`config.mk`:
```
export PLATFORM = ihp-sg13g2
export DESIGN_NAME = adc_sample_fifo
export DESIGN_NICKNAME = d
export VERILOG_FILES = /design/src/rtl/adc_sample_fifo.sv
export SDC_FILE = /design/constraint.sdc
export NUM_CORES = 1
export LEC_CHECK = 0
export ABC_CLOCK_PERIOD_IN_PS = 2050
export CAP_MARGIN = 40
export CORE_ASPECT_RATIO = 1.1
export CORE_MARGIN = 25
export CORE_UTILIZATION = 55
export DETAILED_ROUTE_END_ITERATION = 12
export DONT_BUFFER_PORTS = 1
export GPL_TIMING_DRIVEN = 0
export PLACE_DENSITY = 0.74
export SLEW_MARGIN = 20
export SYNTH_ARGS = -nofsm -noshare
export SYNTH_HDL_FRONTEND = slang
export SYNTH_SLANG_ARGS = --single-unit
```
`constraint.sdc`:
```
create_clock -name S_AXI_ACLK -period 2.05 [get_ports S_AXI_ACLK]
set_input_delay 0.41 -clock S_AXI_ACLK [delete_from_list [all_inputs] [get_ports S_AXI_ACLK]]
set_output_delay 0.41 -clock S_AXI_ACLK [all_outputs]
set_load 0.1 [all_outputs]
```
`src/rtl/adc_sample_fifo.sv`:
```
// 16-deep ADC sample FIFO with a simple register bus: pushes from the SPI front end, pops on DATA reads.
// Read data is combinational in the rd cycle; a full FIFO drops pushes and sets a sticky overflow flag.
module adc_sample_fifo #(
  parameter int C_S_AXI_ADDR_WIDTH = 9,
  parameter int C_S_AXI_DATA_WIDTH = 32,
  parameter int DEPTH_LOG2         = 4
) (
  input  logic                          S_AXI_ACLK,
  input  logic                          S_AXI_ARESETN,
  input  logic [15:0]                   sample_in,
  input  logic                          sample_valid,
  input  logic [C_S_AXI_ADDR_WIDTH-1:0] wrAddr,
  input  logic [C_S_AXI_DATA_WIDTH-1:0] wrData,
  input  logic                          wr,
  input  logic [C_S_AXI_ADDR_WIDTH-1:0] rdAddr,
  input  logic                          rd,
  output logic [C_S_AXI_DATA_WIDTH-1:0] rdData,
  output logic                          fifo_irq
);

  localparam int DEPTH = 1 << DEPTH_LOG2;
  localparam int CW    = DEPTH_LOG2 + 1;

  localparam logic [C_S_AXI_ADDR_WIDTH-1:0] A_DATA   = C_S_AXI_ADDR_WIDTH'(8'h00);
  localparam logic [C_S_AXI_ADDR_WIDTH-1:0] A_STATUS = C_S_AXI_ADDR_WIDTH'(8'h04);
  localparam logic [C_S_AXI_ADDR_WIDTH-1:0] A_CTRL   = C_S_AXI_ADDR_WIDTH'(8'h08);
  localparam logic [C_S_AXI_ADDR_WIDTH-1:0] A_THRESH = C_S_AXI_ADDR_WIDTH'(8'h0C);

  logic [15:0]           mem_q [DEPTH];
  logic [DEPTH_LOG2-1:0] wr_ptr_q, wr_ptr_d;
  logic [DEPTH_LOG2-1:0] rd_ptr_q, rd_ptr_d;
  logic [CW-1:0]         count_q, count_d;
  logic                  ovf_q, ovf_d;
  logic [4:0]            thresh_q, thresh_d;
  logic                  irq_q, irq_d;

  logic        full_w, empty_w, pop_w, push_ok_w, flush_w, clr_ovf_w;
  logic [31:0] status_w, rd_word_w;
  logic        unused_wrdata;

  assign full_w    = (count_q == CW'(DEPTH));
  assign empty_w   = (count_q == '0);
  assign pop_w     = rd && (rdAddr == A_DATA) && !empty_w;
  // A full FIFO still accepts a push when the same cycle pops.
  assign push_ok_w = sample_valid && (!full_w || pop_w);
  assign flush_w   = wr && (wrAddr == A_CTRL) && wrData[0];
  assign clr_ovf_w = wr && (wrAddr == A_CTRL) && wrData[1];

  assign unused_wrdata = ^wrData[C_S_AXI_DATA_WIDTH-1:5];

  always_comb begin
    wr_ptr_d = wr_ptr_q;
    rd_ptr_d = rd_ptr_q;
    count_d  = count_q;
    ovf_d    = ovf_q;
    thresh_d = thresh_q;
    if (flush_w) begin
      wr_ptr_d = '0;
      rd_ptr_d = '0;
      count_d  = '0;
    end else begin
      if (push_ok_w) wr_ptr_d = wr_ptr_q + DEPTH_LOG2'(1);
      if (pop_w)     rd_ptr_d = rd_ptr_q + DEPTH_LOG2'(1);
      count_d = count_q + CW'(push_ok_w) - CW'(pop_w);
    end
    // Set wins over a same-cycle clear.
    if (sample_valid && full_w && !pop_w) ovf_d = 1'b1;
    else if (clr_ovf_w)                   ovf_d = 1'b0;
    if (wr && (wrAddr == A_THRESH)) thresh_d = wrData[4:0];
    irq_d = (thresh_q != 5'd0) && (32'(count_q) >= 32'(thresh_q));
  end

  always_ff @(posedge S_AXI_ACLK or negedge S_AXI_ARESETN) begin
    if (!S_AXI_ARESETN) begin
      wr_ptr_q <= '0;
      rd_ptr_q <= '0;
      count_q  <= '0;
      ovf_q    <= 1'b0;
      thresh_q <= '0;
      irq_q    <= 1'b0;
    end else begin
      wr_ptr_q <= wr_ptr_d;
      rd_ptr_q <= rd_ptr_d;
      count_q  <= count_d;
      ovf_q    <= ovf_d;
      thresh_q <= thresh_d;
      irq_q    <= irq_d;
    end
  end

  always_ff @(posedge S_AXI_ACLK) begin
    if (push_ok_w && !flush_w) mem_q[wr_ptr_q] <= sample_in;
  end

  always_comb begin
    status_w        = '0;
    status_w[10]    = ovf_q;
    status_w[9]     = full_w;
    status_w[8]     = empty_w;
    status_w[4:0]   = 5'(count_q);
    rd_word_w       = '0;
    case (rdAddr)
      A_DATA:   rd_word_w = empty_w ? 32'h0 : {1'b1, 15'b0, mem_q[rd_ptr_q]};
      A_STATUS: rd_word_w = status_w;
      A_THRESH: rd_word_w = {27'b0, thresh_q};
      default:  rd_word_w = '0;
    endcase
  end

  assign rdData   = C_S_AXI_DATA_WIDTH'(rd_word_w);
  assign fifo_irq = irq_q;

endmodule

```
==> results of run 1 <==
==> power groups by stage <==
stage / combinational [mW] / clock [mW] / sequential (mW)
after detailed placement: 3.63 / 0 / 11.6
after global placement: 3.46 / 0 / 11.6
after CTS: 3.76 / 4.78 / 11.6
final: 3.81 / 4.78 / 11.6
after floorplan: 3.00 / 0 / 11.3
after global routing: 4.11 / 4.98 / 11.8
==> cell usage after synthesis (5+ instances only) <==
cell	number
buf_2	21
inv_1	8
nor4_1	5
nand2b_1	14
a22oi_1	13
mux4_1	51
mux2_1	295
nand3_1	17
xnor2_1	8
or2_1	26
nor2_1	33
buf_4	12
nand2_1	21
a21oi_1	23
nor2b_1	13
buf_8	12
buf_1	78
and2_1	5
nor3_1	6
o21ai_1	36
dfrbpq_1	276
==> per-layer routing <==
layer,part of all wire,wire [µm],up-vias
Metal1,-,-,4401
Metal5,0.000074,4,-
Metal4,0.046,2470,2
Metal3,0.41,22400,238
Metal2,0.54,29200,4258
==> per-stage QoR <==
stage | worst slack, ns | power [mW]
2_1_floorplan | -0.149 | 14.3
3_3_place_gp | -0.920 | 15.0
3_5_place_dp | -1.36 | 15.3
4_1_cts | -0.626 | 20.1
5_1_grt | -0.688 | 20.9
6_report | -0.564 | 20.2
==> repair_timing <==
item                                    CTS  global route
endpoints found under the setup margin  148           144
setup buffers                            23            14
resized for setup                       167            35
endpoints found under the hold margin     0             0
pin swaps                                23            29
==> worst register-to-register path, stage delays in order (launching register included) <==
cell and delay, ns:
dfrbpq_1 0.20, buf_8 0.10, nor4_2 0.19, and2_2 0.17, a22oi_1 0.12, buf_8 0.12, buf_2 0.10, nand3_1 0.08
or2_1 0.09, buf_4 0.13, buf_8 0.11, buf_2 0.19, mux2_1 0.21
==> cells in the final DEF (no fill, tap or decap), types with 5 or more instances in the layout <==
cell,count
buf_1,106
or2_1,26
buf_16,75
inv_1,6
mux2_1,295
tielo,15
a21oi_1,16
nor2b_1,7
buf_4,26
nor3_1,5
o21ai_1,36
nand2b_1,12
nand2_1,20
nand3_1,17
nor2_1,29
nor2b_2,6
dfrbpq_1,272
mux4_1,51
buf_8,38
a22oi_1,13
buf_2,25
tiehi,256
xnor2_1,8
a21oi_2,7
==> final cells by class <==
cell class                 instances  area [µm²]  share of cell area
clock inverter                     1        10.9            0.000352
timing repair buffer              98        1760              0.0570
multi-input combinational        589        9700               0.314
sequential                       276       13500               0.438
inverter                           8        47.2             0.00153
clock buffer                      49        2030              0.0655
tie                              271        1970              0.0636
buffer                           123        1880              0.0608
==> sequential cells by signal, summed over array words and instances (netlist names) <==
| signal | flops |
|---|---|
| wr_ptr_q | 4 |
| mem_q | 256 |
| thresh_q | 5 |
| fifo_irq | 1 |
| rd_ptr_q | 4 |
| ovf_q | 1 |
| count_q | 5 |
==> final timing paths <==
path	depth (start not counted)	startpoint	endpoint	slack, ns
worst min-delay path	0	S_AXI_ARESETN	thresh_q[2]$_DFFE_PN0P_	0.20
max in group asynchronous	0	S_AXI_ARESETN	rd_ptr_q[0]$_DFFE_PN0P_	1.82
min in group S_AXI_ACLK	1	wrData[3]	thresh_q[3]$_DFFE_PN0P_	0.23
worst min register to register	1	mem_q[13][4]$_DFFE_PP_	mem_q[13][4]$_DFFE_PP_	0.31
worst max-delay path	8	rd_ptr_q[2]$_DFFE_PN0P_	rdData[0]	-0.56
worst max register to register	12	count_q[0]$_DFF_PN0_	mem_q[14][12]$_DFFE_PP_	0.11
==> logic make-up after synthesis <==
kind of cell	synth area share
other cells	0.000591
compound gates	0.0293
simple gates	0.0569
mux	0.297
xor+xnor	0.00709
buf+inv	0.0586
flops	0.551
==> results.cfg, run 1 <==
[sta]
hold_slack_ns = 0.202
worstMarginPinSlew_ns = 1.09
setup_viol = 16
max_freq_ghz = 0.383
fin_crit_ns = 2.61
fin_ws_ns = -0.564
drv_fanout = 0
maxSlewHeadroom = 0.565
slew_violations = 0
rsz0062_at_grt = true
hold_viol = 0
timing.setup.tns_ns = -6.30
fin_skew_ns = 0.00680
timing.final.crit_share = 1.28

[critical_path]
end_kind = primary output
criticalPathCategory = reg -> out
cpMaxStageDelayCell = o21ai_1
cp_data_arrival_time_ns = 2.20
slowest_delay_ns = 0.84
required_ns = 1.64
path_cells = buf_16 -> buf_16 -> buf_16 -> buf_16 -> mux4_1 -> mux2_1 -> a22oi_1 -> o21ai_1
crit_family = compound AO/OA/AOI/OAI gates
startpoint_type = flop
cp_num_buf_inv = 4
cp_max_fo = 4
crit_path_frequent_cell = buf_16

[global_routing]
grt_use_metal3 = 0.154
grt_antenna_before_repair = 0
first_global_vias = 9165
grt.busiest_layer = Metal2
use_metal2 = 0.260
overflow = 0
gr-usage-metal4 = 0.00734
grt_pass1_wl_um = 76500
grt_max_degree = 21
grt_usage = 0.103

[die]
start_util = 0.558
die_area_mm2 = 0.0683
fp.coreArea_mm2 = 0.0440
pin_count = 104
rows = 58
die_h_um = 272
taps = 0
fp.dieW_um = 251

[logic_synthesis]
syn_inst = 1002
synth.top_cells.by_area = dfrbpq_1 55%, mux2_1 22%, mux4_1 7.9%
synth_seq_cells = 276
synth_top_area_cell = dfrbpq_1
syn_area_mm2 = 0.0246
yosys_warnings = 1
synth_top_area_share = 0.551
syn_avg_cell_area_um2 = 24.5
synthFlopType = dfrbpq_1
seq_area_frac_synth = 0.551
synth_cell_types = 33

[power]
power_density_mw_per_mm2 = 653
p_sw_mw = 3.92
seqPwrFrac = 0.575
p_leak_nw = 1110
clkPwrFrac = 0.237
power.internal_mw = 16.3
comb_power_share = 0.189
swShare = 0.194
irDropWorstVdd_uv = 9830

[drt]
avgViaCountPerCell = 6.29
routedWlPerCell_um = 38.2
drt_wl_total_um = 54100
drc = 0
firstDrtPassIters = 5
drt_iter0_drc = 554
vias = 8899
antenna_left = 0

[clocking]
cts.sinks = 276
clk_pin_slew_ns = 0.03
cts_buffer_depth = 3
root_buffer = buf_8
ctsHoldBuffers = 0
htreeDepth = 3
cts_made_buffers = 44
cts_tree = done
clk_latency_ns = 0.31

[job]
cap_violations = 0

[placement]
dp_hpwl_um = 39400
place_area_mm2 = 0.0271
portBuffers = 0
gp_congestion = 0.468
dp_cells = 1333

[finish]
drive_above_1_share = 0.139
final_area_mm2 = 0.0309
final_cells = 1415
fin_nets = 1482
nFillCells = 1778
utilization = 0.703
syn2layout_area_growth_pct = 25.9
diodes = 0

[run_status]
status = complete, but fails checks
failed_checks = setup timing

[worst_hold_path]
hold_path.class = in -> async
Note: power is estimated with default switching activity, not from simulation.
==> run 2, diff against run 1 <==
- CAP_MARGIN: 40 -> 20
- SETUP_SLACK_MARGIN: not set -> 0.2
- SKIP_LAST_GASP: not set -> 1
==> results.cfg, run 2 (same netlist as run 1, synthesis figures left out) <==
[finish]
diodes = 0
final_area_mm2 = 0.0324
drive_above_1_share = 0.142
final_cells = 1474
largest-register = mem_q
top_regs = mem_q (256), count_q (5), thresh_q (5)
fin_nets = 1541
regArea_mm2 = 0.0135
final_common_cell = mux2_1
final_cell_mix = 295 x mux2_1, 273 x dfrbpq_1, 256 x tiehi
nFillCells = 1635
syn2layout_area_growth_pct = 31.8
largest_register_ffs = 256
multi_input_area_mm2 = 0.00969

[critical_path]
r2r_start = count_q[0]$_DFF_PN0_
cp_data_arrival_time_ns = 2.26
r2r_slack_ns = 0.16
end_kind = primary output
cp_num_buf_inv = 5
required_ns = 1.64
crit_path_frequent_cell = buf_16
cpMaxStageDelayCell = o21ai_1
r2r_cells = 16
crit_family = compound AO/OA/AOI/OAI gates
cp_max_fo = 8
slowest_delay_ns = 0.89
regToRegEndpoint = mem_q[6][9]$_DFFE_PP_
path_cells = buf_8 -> buf_16 -> buf_16 -> buf_8 -> buf_16 -> mux4_1 -> mux2_1 -> a22oi_1 -> o21ai_1
startpoint_type = flop
criticalPathCategory = reg -> out

[global_routing]
grt_usage = 0.104
first_global_vias = 9204
gr-usage-metal4 = 0.00880
grt_pass1_wl_um = 77200
overflow = 0
grt_max_degree = 21
use_metal2 = 0.261
grt_antenna_before_repair = 0
grt_use_metal3 = 0.157
grt.busiest_layer = Metal2

[run_status]
status = complete, but fails checks
failed_checks = setup timing

[power]
p_sw_mw = 4.04
comb_power_share = 0.206
irDropWorstVdd_uv = 8970
power_density_mw_per_mm2 = 637
power.internal_mw = 16.6
seqPwrFrac = 0.562
power_mw = 20.6
swShare = 0.196
p_leak_nw = 1060
clkPwrFrac = 0.232

[clocking]
clk_latency_ns = 0.31
ctsHoldBuffers = 0
clk_pin_slew_ns = 0.03
root_buffer = buf_8
cts_tree = done
htreeDepth = 3
cts_buffer_depth = 3
cts_made_buffers = 44
cts.sinks = 276

[sta]
timing.setup.tns_ns = -6.32
drv_fanout = 0
fin_ws_ns = -0.623
setup_viol = 16
timing.final.crit_share = 1.30
fin_crit_ns = 2.67
hold_viol = 0
worstMarginPinSlew_ns = 1.10
max_freq_ghz = 0.374
hold_slack_ns = 0.201
fin_skew_ns = 0.0108
maxSlewHeadroom = 0.561
slew_violations = 0
rsz0062_at_grt = true

[placement]
dp_cells = 1333
place_area_mm2 = 0.0271
gp_congestion = 0.468
dp_hpwl_um = 39400
portBuffers = 0

[die]
rows = 58
die_h_um = 272
fp.coreArea_mm2 = 0.0440
taps = 0
die_area_mm2 = 0.0683
pin_count = 104
fp.dieW_um = 251
start_util = 0.558

[drt]
avgViaCountPerCell = 6.25
antenna_left = 0
firstDrtPassIters = 4
vias = 9209
drt_wl_total_um = 55400
drt_iter0_drc = 595
drc = 0
routedWlPerCell_um = 37.6

[worst_hold_path]
hold_path.class = in -> async

[job]
cap_violations = 0
-- run 2: changes by cell type in the layout (fill, tap and decap cells not counted), moves of 12 or more --
cell and change:
buf_1 +44, buf_4 -17, buf_16 +20, buf_2 -12
buf_8 +24
-- run 2: final cells by class --
cell class	count	area share
sequential	276	0.418
multi-input combinational	589	0.299
timing repair buffer	153	0.0863
buffer	127	0.0707
clock buffer	49	0.0626
tie	271	0.0607
inverter	8	0.00230
clock inverter	1	0.000336
-- run 2: per-layer routing --
metal | wire, µm | part of all wire | vias to the layer above
Metal5 | 0 | 0 | -
Metal4 | 2510 | 0.045 | 0
Metal3 | 22900 | 0.41 | 277
Metal2 | 30100 | 0.54 | 4410
Metal1 | - | - | 4522
-- run 2: worst max-delay path by stage --
stage | startpoint | endpoint | slack [ns] | cells past startpoint
final | rd_ptr_q[2]$_DFFE_PN0P_ | rdData[1] | -0.62 | 9
after global placement | rd_ptr_q[0]$_DFFE_PN0P_ | rdData[1] | -0.92 | 7
after floorplan | rdAddr[1] | rdData[10] | -0.15 | 6
after detailed placement | rd_ptr_q[0]$_DFFE_PN0P_ | rdData[3] | -1.36 | 10
after global routing | rd_ptr_q[2]$_DFFE_PN0P_ | rdData[3] | -0.70 | 9
after CTS | rd_ptr_q[2]$_DFFE_PN0P_ | rdData[3] | -0.62 | 9
-- run 2: through the flow --
stage	util	worst slack, ns
2_1_floorplan	-	-0.149
3_3_place_gp	0.605	-0.920
3_5_place_dp	0.615	-1.36
4_1_cts	0.701	-0.625
5_1_grt	0.736	-0.702
6_report	0.736	-0.623
-- run 2: what timing repair did --
action / 4_1_cts / 5_1_grt
setup buffers: 27 / 64
endpoints found under the hold margin: 0 / 0
setup endpoints to repair: 203 / 172
gates resized for setup: 216 / 77
pin swaps: 25 / 30
-- run 2: power by group through the flow --
| stage | sequential, mW | clock [mW] | combinational, mW |
|---|---|---|---|
| final | 11.6 | 4.79 | 4.24 |
| after global routing | 11.8 | 4.98 | 4.53 |
| after CTS | 11.6 | 4.78 | 3.89 |
| after detailed placement | 11.6 | 0 | 3.63 |
| after global placement | 11.6 | 0 | 3.46 |
| after floorplan | 11.3 | 0 | 3.00 |
-- run 2: worst register-to-register path, stage by stage (launching register included) --
cell and delay, ns:
dfrbpq_1 0.16, buf_2 0.08, buf_8 0.09, nor4_2 0.15, buf_1 0.12, buf_2 0.08, and2_2 0.11, a22oi_1 0.11
buf_8 0.12, buf_8 0.08, nand3b_1 0.05, buf_2 0.09, or2_1 0.10, buf_8 0.10, buf_16 0.08, buf_16 0.08
mux2_1 0.17
